`src/rtl/riscv_run_monitor.sv`:
```
// Run-control and trace monitor for the single-cycle RISC-V core.
// Watches pc and the data-memory write port, counts cycles in RUN and ends
// the run on a halt-PC match, a PC stall or a cycle timeout (halt > stall >
// timeout). Stores seen in RUN go into a first-word-fall-through trace FIFO.
//
// Ports:
//   clk, rstn                  clock, async active-low reset
//   start                      one-cycle pulse, begins a run from IDLE/DONE
//   halt_pc, pc                halt address, core program counter
//   memWrite, aluO, writeData  core store strobe, address, data
//   running, done, status      run state, sticky end flag, end cause
//   cycle_count, store_count   saturating cycle / store counters
//   trace_valid/addr/data      FIFO head (non-empty flag, address, data)
//   trace_rd                   pop the FIFO head
//   trace_ovf                  sticky: a store was dropped on a full FIFO
module riscv_run_monitor #(
    parameter int unsigned XLEN        = 32,
    parameter int unsigned CNT_W       = 32,
    parameter int unsigned MAX_CYCLES  = 1000,
    parameter int unsigned STALL_LIMIT = 16,
    parameter int unsigned TRACE_DEPTH = 8
) (
    input  logic             clk,
    input  logic             rstn,
    input  logic             start,
    input  logic [XLEN-1:0]  halt_pc,
    input  logic [XLEN-1:0]  pc,
    input  logic             memWrite,
    input  logic [XLEN-1:0]  aluO,
    input  logic [XLEN-1:0]  writeData,
    output logic             running,
    output logic             done,
    output logic [1:0]       status,
    output logic [CNT_W-1:0] cycle_count,
    output logic [CNT_W-1:0] store_count,
    output logic             trace_valid,
    output logic [XLEN-1:0]  trace_addr,
    output logic [XLEN-1:0]  trace_data,
    input  logic             trace_rd,
    output logic             trace_ovf
);

    localparam int unsigned AW    = $clog2(TRACE_DEPTH);
    localparam int unsigned PW    = AW + 1;
    localparam int unsigned ENT_W = 2 * XLEN;

    localparam logic [CNT_W-1:0] CNT_MAX      = '1;
    localparam logic [CNT_W-1:0] TIMEOUT_LAST = CNT_W'(MAX_CYCLES - 1);
    localparam logic [CNT_W-1:0] STALL_LAST   = CNT_W'(STALL_LIMIT - 1);
    localparam bit               TIMEOUT_EN   = (MAX_CYCLES != 0);
    localparam bit               STALL_EN     = (STALL_LIMIT != 0);

    localparam logic [1:0] STAT_NONE    = 2'b00;
    localparam logic [1:0] STAT_HALT    = 2'b01;
    localparam logic [1:0] STAT_TIMEOUT = 2'b10;
    localparam logic [1:0] STAT_STALL   = 2'b11;

    typedef enum logic [1:0] {
        ST_IDLE = 2'd0,
        ST_RUN  = 2'd1,
        ST_DONE = 2'd2
    } state_t;

    state_t            state_q, state_d;
    logic              running_d, done_d;
    logic [1:0]        status_d;
    logic              start_run;
    logic              in_run;

    logic [XLEN-1:0]   pc_q;
    logic [CNT_W-1:0]  stall_q;
    logic              pc_same;
    logic              halt_hit, stall_hit, timeout_hit;

    logic [PW-1:0]     wr_q, rd_q;
    logic [ENT_W-1:0]  mem [TRACE_DEPTH];
    logic [ENT_W-1:0]  head;
    logic              fifo_empty, fifo_full;
    logic              push_req, push_ok, pop_ok;

    // End-condition detection on this cycle's pc and registered counters
    assign in_run      = (state_q == ST_RUN);
    assign pc_same     = (pc == pc_q);
    assign halt_hit    = (pc == halt_pc);
    assign stall_hit   = STALL_EN && pc_same && (stall_q == STALL_LAST);
    assign timeout_hit = TIMEOUT_EN && (cycle_count == TIMEOUT_LAST);

    // State register
    always_ff @(posedge clk or negedge rstn) begin
        if (!rstn) begin
            state_q <= ST_IDLE;
            running <= 1'b0;
            done    <= 1'b0;
            status  <= STAT_NONE;
        end else begin
            state_q <= state_d;
            running <= running_d;
            done    <= done_d;
            status  <= status_d;
        end
    end

    // Next-state and registered-output decode
    always_comb begin
        state_d   = state_q;
        running_d = running;
        done_d    = done;
        status_d  = status;
        start_run = 1'b0;
        case (state_q)
            ST_IDLE, ST_DONE: begin
                if (start) begin
                    state_d   = ST_RUN;
                    running_d = 1'b1;
                    done_d    = 1'b0;
                    status_d  = STAT_NONE;
                    start_run = 1'b1;
                end
            end
            ST_RUN: begin
                if (halt_hit || stall_hit || timeout_hit) begin
                    state_d   = ST_DONE;
                    running_d = 1'b0;
                    done_d    = 1'b1;
                    if (halt_hit)       status_d = STAT_HALT;
                    else if (stall_hit) status_d = STAT_STALL;
                    else                status_d = STAT_TIMEOUT;
                end
            end
            default: begin
                state_d   = ST_IDLE;
                running_d = 1'b0;
            end
        endcase
    end

    // Previous-cycle pc, free running so the first RUN cycle has a reference
    always_ff @(posedge clk or negedge rstn) begin
        if (!rstn) pc_q <= '0;
        else       pc_q <= pc;
    end

    // Cycle, store and stall counters plus the sticky overflow flag
    always_ff @(posedge clk or negedge rstn) begin
        if (!rstn) begin
            cycle_count <= '0;
            store_count <= '0;
            stall_q     <= '0;
            trace_ovf   <= 1'b0;
        end else if (start_run) begin
            cycle_count <= '0;
            store_count <= '0;
            stall_q     <= '0;
            trace_ovf   <= 1'b0;
        end else if (in_run) begin
            if (cycle_count != CNT_MAX) cycle_count <= cycle_count + CNT_W'(1);
            if (memWrite && (store_count != CNT_MAX)) store_count <= store_count + CNT_W'(1);
            if (!pc_same)                stall_q <= '0;
            else if (stall_q != CNT_MAX) stall_q <= stall_q + CNT_W'(1);
            if (push_req && !push_ok)    trace_ovf <= 1'b1;
        end
    end

    // Trace FIFO: extra pointer MSB separates full from empty
    assign fifo_empty = (wr_q == rd_q);
    assign fifo_full  = (wr_q[PW-1] != rd_q[PW-1]) && (wr_q[AW-1:0] == rd_q[AW-1:0]);
    assign push_req   = in_run && memWrite;
    assign pop_ok     = trace_rd && !fifo_empty && !start_run;
    assign push_ok    = push_req && (!fifo_full || pop_ok);

    always_ff @(posedge clk or negedge rstn) begin
        if (!rstn) begin
            wr_q <= '0;
            rd_q <= '0;
        end else if (start_run) begin
            wr_q <= '0;
            rd_q <= '0;
        end else begin
            if (push_ok) wr_q <= wr_q + PW'(1);
            if (pop_ok)  rd_q <= rd_q + PW'(1);
        end
    end

    // Storage is reset so the head reads zero out of reset
    always_ff @(posedge clk or negedge rstn) begin
        if (!rstn) begin
            for (int i = 0; i < int'(TRACE_DEPTH); i++) mem[i] <= '0;
        end else if (push_ok) begin
            mem[wr_q[AW-1:0]] <= {aluO, writeData};
        end
    end

    assign head        = mem[rd_q[AW-1:0]];
    assign trace_valid = !fifo_empty;
    assign trace_addr  = head[ENT_W-1:XLEN];
    assign trace_data  = head[XLEN-1:0];

endmodule

```
`config.mk`:
```
export PLATFORM = asap7
export DESIGN_NAME = riscv_run_monitor
export DESIGN_NICKNAME = d
export VERILOG_FILES = /design/src/rtl/riscv_run_monitor.sv
export SDC_FILE = /design/constraint.sdc
export NUM_CORES = 1
export LEC_CHECK = 0
export BUFFER_PORTS_ARGS = -buffer_cell BUFx2_ASAP7_75t_R
export CAP_MARGIN = 20
export CORE_ASPECT_RATIO = 0.6
export CORE_UTILIZATION = 35
export CORNER = TC
export CTS_CLUSTER_DIAMETER = 8
export DETAILED_ROUTE_END_ITERATION = 16
export SYNTH_ARGS = -nofsm -noshare
export SYNTH_HDL_FRONTEND = slang
export SYNTH_SLANG_ARGS = --single-unit
```
`constraint.sdc`:
```
# times in ps, capacitances in fF
create_clock -name clk -period 510 [get_ports clk]
set_clock_uncertainty 5 [all_clocks]
set_input_delay 127.5 -clock clk [delete_from_list [all_inputs] [get_ports clk]]
set_output_delay 127.5 -clock clk [all_outputs]
set_load 2 [all_outputs]
```
# Word-level counts from Yosys, hierarchy flattened
# Index checks and enable logic that the tools add are counted.
# totals
output_inout_bits	134
elab_cells	114
ff_bits	655
# op_classes
muxes	39
n_bitwise	2
addsub	5
n_lt_le_gt_ge	3
eq_ne	15
reduce_logical	31
# op_table
cell	n
bitwise mux 512 bit	1
two-way mux 32 bit	10
binary-select mux 64 bit (select 3 bit)	1
demux 64 bit (select 3 bit)	1
two-way mux 64 bit	3
adder 32 x 1 -> 32 bit (second input constant)	3
!= test 32 bit (second input constant)	3
== test 32 bit	2
== test 32 x 10 -> 1 bit (second input constant)	1
== test 32 x 4 -> 1 bit (second input constant)	1
two-way mux 4 bit	4
nonzero test 2 bit	7
two-way mux 1 bit	10
two-way mux 2 bit	5
AND reduction 2 bit	5
logical AND 1 bit	9
adder 4 x 1 -> 4 bit (second input constant)	2
>= comparator 4 bit (second input constant)	2
inverter 3 -> 4 bit	2
one-hot mux 2 bit (2 select lines)	2
== test 4 bit	1
logical NOT 1 bit	4
< comparator 4 x 1 -> 1 bit (second input constant)	1
one-hot mux 1 bit (2 select lines)	2
other kinds (11)	13

# Logic depth before layout (Yosys ltp)
# logic_depth
ltp_word	12
depth_mapped	10
depth_no_buf	7

# Worst setup path after synthesis
# No wires, ideal clock.
# synth_path
kind	input -> register
startpoint	input port memWrite
endpoint	register mem[10] (netlist bit)
arrival_time_ps	382.4
setup_time_ps	19.2
setup_slack_ps	103.5
path_stages	9
cell_sequence	INVx1 OR3x1 AO21x1 OR3x1 NOR2x1 BUFx2 BUFx2 AND2x2 AO21x1
# synth_via
elab_chain_cells	2
# synth_rtl
element	line	source
start, declared	28	input logic memWrite,
logical AND 1 bit	167	assign push_req = in_run && memWrite;
logical AND 1 bit	169	assign push_ok = push_req && (!fifo_full || pop_ok);
end signal, assigned by index	189	mem[wr_q[AW-1:0]] <= {aluO, writeData};
end, declared	76	logic [ENT_W-1:0] mem [TRACE_DEPTH];
# Every way passes these cells.
# A chain may end at the register's enable or synchronous reset.

# Worst setup path in the final report
# layout_path
startpoint	register rd_q[0]
endpoint	output port trace_data[4]
# layout_via
elab_chain_cells	4
# layout_rtl
element	line	source
start, declared	75	logic [PW-1:0] wr_q, rd_q;
start signal, assigned	180	if (pop_ok) rd_q <= rd_q + PW'(1);
inverter 3 -> 4 bit (not written as such)	193	assign head = mem[rd_q[AW-1:0]];
binary-select mux 64 bit (select 3 bit)	193	
two-way mux 64 bit (not written as such) (2 in a row)	193	
end, declared	38	output logic [XLEN-1:0] trace_data,
# Every way passes these cells. The select of a mux whose other input is x is not followed.

==> results.py <==
metrics = {
    "synth": {
        "syn_area_per_cell_um2": 0.143,
        "ys_types": 31,
        "seq_area_frac_synth": 0.498,
        "synth_cells": 3477,
        "syn_area_um2": 498,
        "yosysWarnings": 1,
        "synth_seq_cells": 654,
        "yosysTopAreaCell": "DFFASRHQNx1",
        "synth.top_cell.area_share": 0.498,
        "yosys-top-cells-area": "DFFASRHQNx1 (50%), AO21x1 (11%), NOR2x1 (8.3%)",
    },
    "power": {
        "power.density_mw_per_mm2": 14600,
        "p_leak_nw": 422,
        "ir_drop_mv": 8.22,
    },
    "floorplanning": {
        "die_h_um": 31.2,
        "core_mm2": 0.00141,
        "initial_core_util": 0.354,
        "fp.dieW_um": 50.7,
        "ioPinCount": 267,
        "dieArea_mm2": 0.00158,
        "row_count": 107,
    },
    "critical_path": {
        "cp_max_fo": 7,
        "cp-start-kind": "flop",
        "max_stage_delay_ps": 59,
        "crit_slowest_cell": "DFFASRHQNx1",
        "crit_required_ps": 378,
        "cpMostUsedCell": "BUFx12f",
        "worstPathArrival_ps": 381,
        "critPathTopFamily": "buffers and inverters",
        "cp_num_buf_inv": 6,
        "crit_chain": "BUFx6f -> BUFx12f -> BUFx16f -> BUFx12f -> BUFx12f -> NAND2x1 -> OA211x2 -> OR3x1 -> OA21x2 -> BUFx6f",
        "crit_type": "reg -> out",
        "crit_path_end_kind": "output port",
    },
    "clock_tree": {
        "clockBufferDepth": 3,
        "h-tree-depth": 2,
        "clk_pin_slew_worst_paths_ps": 18,
        "cts_inserted_buffers": 42,
        "root_buffer": "BUFx16f",
        "cts_tree": "built",
        "clock-sinks": 654,
        "insertion_delay_ps": 89,
    },
    "timing": {
        "min_period_ps": 513,
        "setup_viol": 6,
        "fin_crit_sh": 1.01,
        "finalHoldViolCount": 0,
        "fin_tns_setup_ps": -13.4,
        "rsz0062_at_grt": "true",
        "slew_violations": 0,
        "fmax_mhz": 1950,
        "worst_pin_slew_ps": 221,
        "maxSlewHeadroom": 0.309,
        "worst_slack_ps": -3.33,
    },
    "route": {
        "first_iter_violations": 966,
        "drc": 0,
        "routed_wirelength_mm": 13.1,
        "postRouteAntennaNets": 0,
        "post_drt_wl_per_cell_um": 2.81,
        "firstDrtPassIters": 4,
        "via_per_inst": 7.79,
        "vias": 36300,
    },
    "global_route": {
        "grt_max_degree": 123,
        "grt_pass1_wl_mm": 18.4,
        "grt_pass1_vias": 30600,
        "globalRouteTotalUtil": 0.0921,
        "grt-ovfl-total": 0,
    },
    "place": {
        "dp_hpwl_mm": 7.89,
        "gp_congestion": 0.567,
        "dp_slack_ps": 46.8,
        "io_buffers": 266,
    },
    "run_status": {
        "failed_checks": "negative setup slack",
        "status": "finished, violations left",
    },
    "final_layout": {
        "syn2layout_area_growth_pct": 19.0,
        "diodes": 0,
        "drive_gt1_frac": 0.245,
        "mostFrequentLayoutCells": "DFFASRHQNx1 (654), TIEHIx1 (654), AO21x1 (636), NOR2x1 (474), INVx1 (295)",
        "utilization": 0.422,
        "nNetsFinal": 4492,
    },
    "worst_hold_path": {
        "worstHoldPathType": "in -> reg",
    },
    "flow_run": {
        "drv_cap": 0,
    },
}
## power by group
group	internal [mW]	switching, mW	total (mW)	leakage (nW)
sequential	2.35	0.513	2.86	112
combinational	2.32	1.94	4.26	274
clock	0.906	0.640	1.55	36.1
total	5.57	3.09	8.67	422
## through the flow
stage	cells	cell area, um2	hold WS [ps]	power [mW]
global placement	4514	550	59.1	6.59
global route	4658	593	26.0	8.97
floorplan	4130	527	55.6	5.85
finish	4658	593	36.1	8.67
CTS	4604	579	21.6	8.30
detailed placement	4514	550	59.6	6.60
## cells in the mapped netlist, drive strengths merged
| cell | n |
|---|---|
| OAI22 | 5 |
| TIEHI | 1 |
| AO22 | 4 |
| NOR3 | 4 |
| OR4 | 38 |
| OR5 | 13 |
| AND2 | 88 |
| AND4 | 18 |
| OR2 | 82 |
| NAND3 | 1 |
| AO32 | 9 |
| OA21 | 111 |
| AOI21 | 13 |
| NOR2 | 475 |
| AO21 | 638 |
| OA211 | 197 |
| BUF | 244 |
| AND5 | 9 |
| AO221 | 2 |
| AND3 | 31 |
| OR3 | 132 |
| NAND2 | 216 |
| INV | 298 |
| XNOR2 | 16 |
| OAI21 | 118 |
| XOR2 | 60 |
| DFFASRHQN | 654 |
## kinds of logic after synthesis
logic type / synth area share
simple gates: 0.198
compound gates: 0.217
flops: 0.498
buf+inv: 0.0626
xor+xnor: 0.0245
other cells: 0.0000878
## worst register-to-register path, stage delays in order (launching register included)
cell	delay [ps]
DFFASRHQNx1	69
BUFx6f	29
BUFx12f	23
BUFx3	26
XNOR2x2	30
AND4x1	34
AO21x1	32
NOR2x1	27
AND3x1	34
BUFx24	37
NOR2x1	97
AO21x1	23
## what timing repair did
item,4_1_cts,5_1_grt
hold buffers,0,0
setup buffers,9,24
resized for setup,56,179
endpoints found under the setup margin,64,59
gates cloned,6,32
pin swaps,29,54
hold endpoints to repair,0,0
## final timing paths
check	start	to	slack (ps)	depth (start not counted)
min	pc[22]	pc_q[22]	36	1
max reg2reg	rd_q[1]	mem[381]	25	11
max in group asynchronous	rstn	pc_q[0]	234	3
max	rd_q[0]	trace_data[4]	-3	10
min reg2reg	store_count[5]	store_count[5]	59	1
min in group asynchronous	rstn	mem[488]	46	1
## cell type report
cell class | count | area [um2]
fillers | 6880 | 813
clock buffers | 53 | 19.7
tie cells | 654 | 28.6
well taps | 268 | 7.81
inverters | 298 | 13.4
flip-flops and latches | 654 | 248
repair buffers | 429 | 50.3
clock inverters | 22 | 5.35
multi-input cells | 2280 | 220
## metal layers
metal	vias up	routed length (um)	track usage
M7	-	0	0
M6	0	0	0
M5	0	420	0.0181
M4	313	1550	0.0268
M3	2328	5510	0.158
M2	20900	5620	0.255
M1	12700	-	-
## registers in the layout (all words and copies together) (netlist names)
name / count
cycle_count: 32
store_count: 32
state_q: 2
done: 1
wr_q: 4
trace_ovf: 1
mem: 512
stall_q: 32
status: 2
rd_q: 4
pc_q: 32
Power figures use the tool's default switching activity.
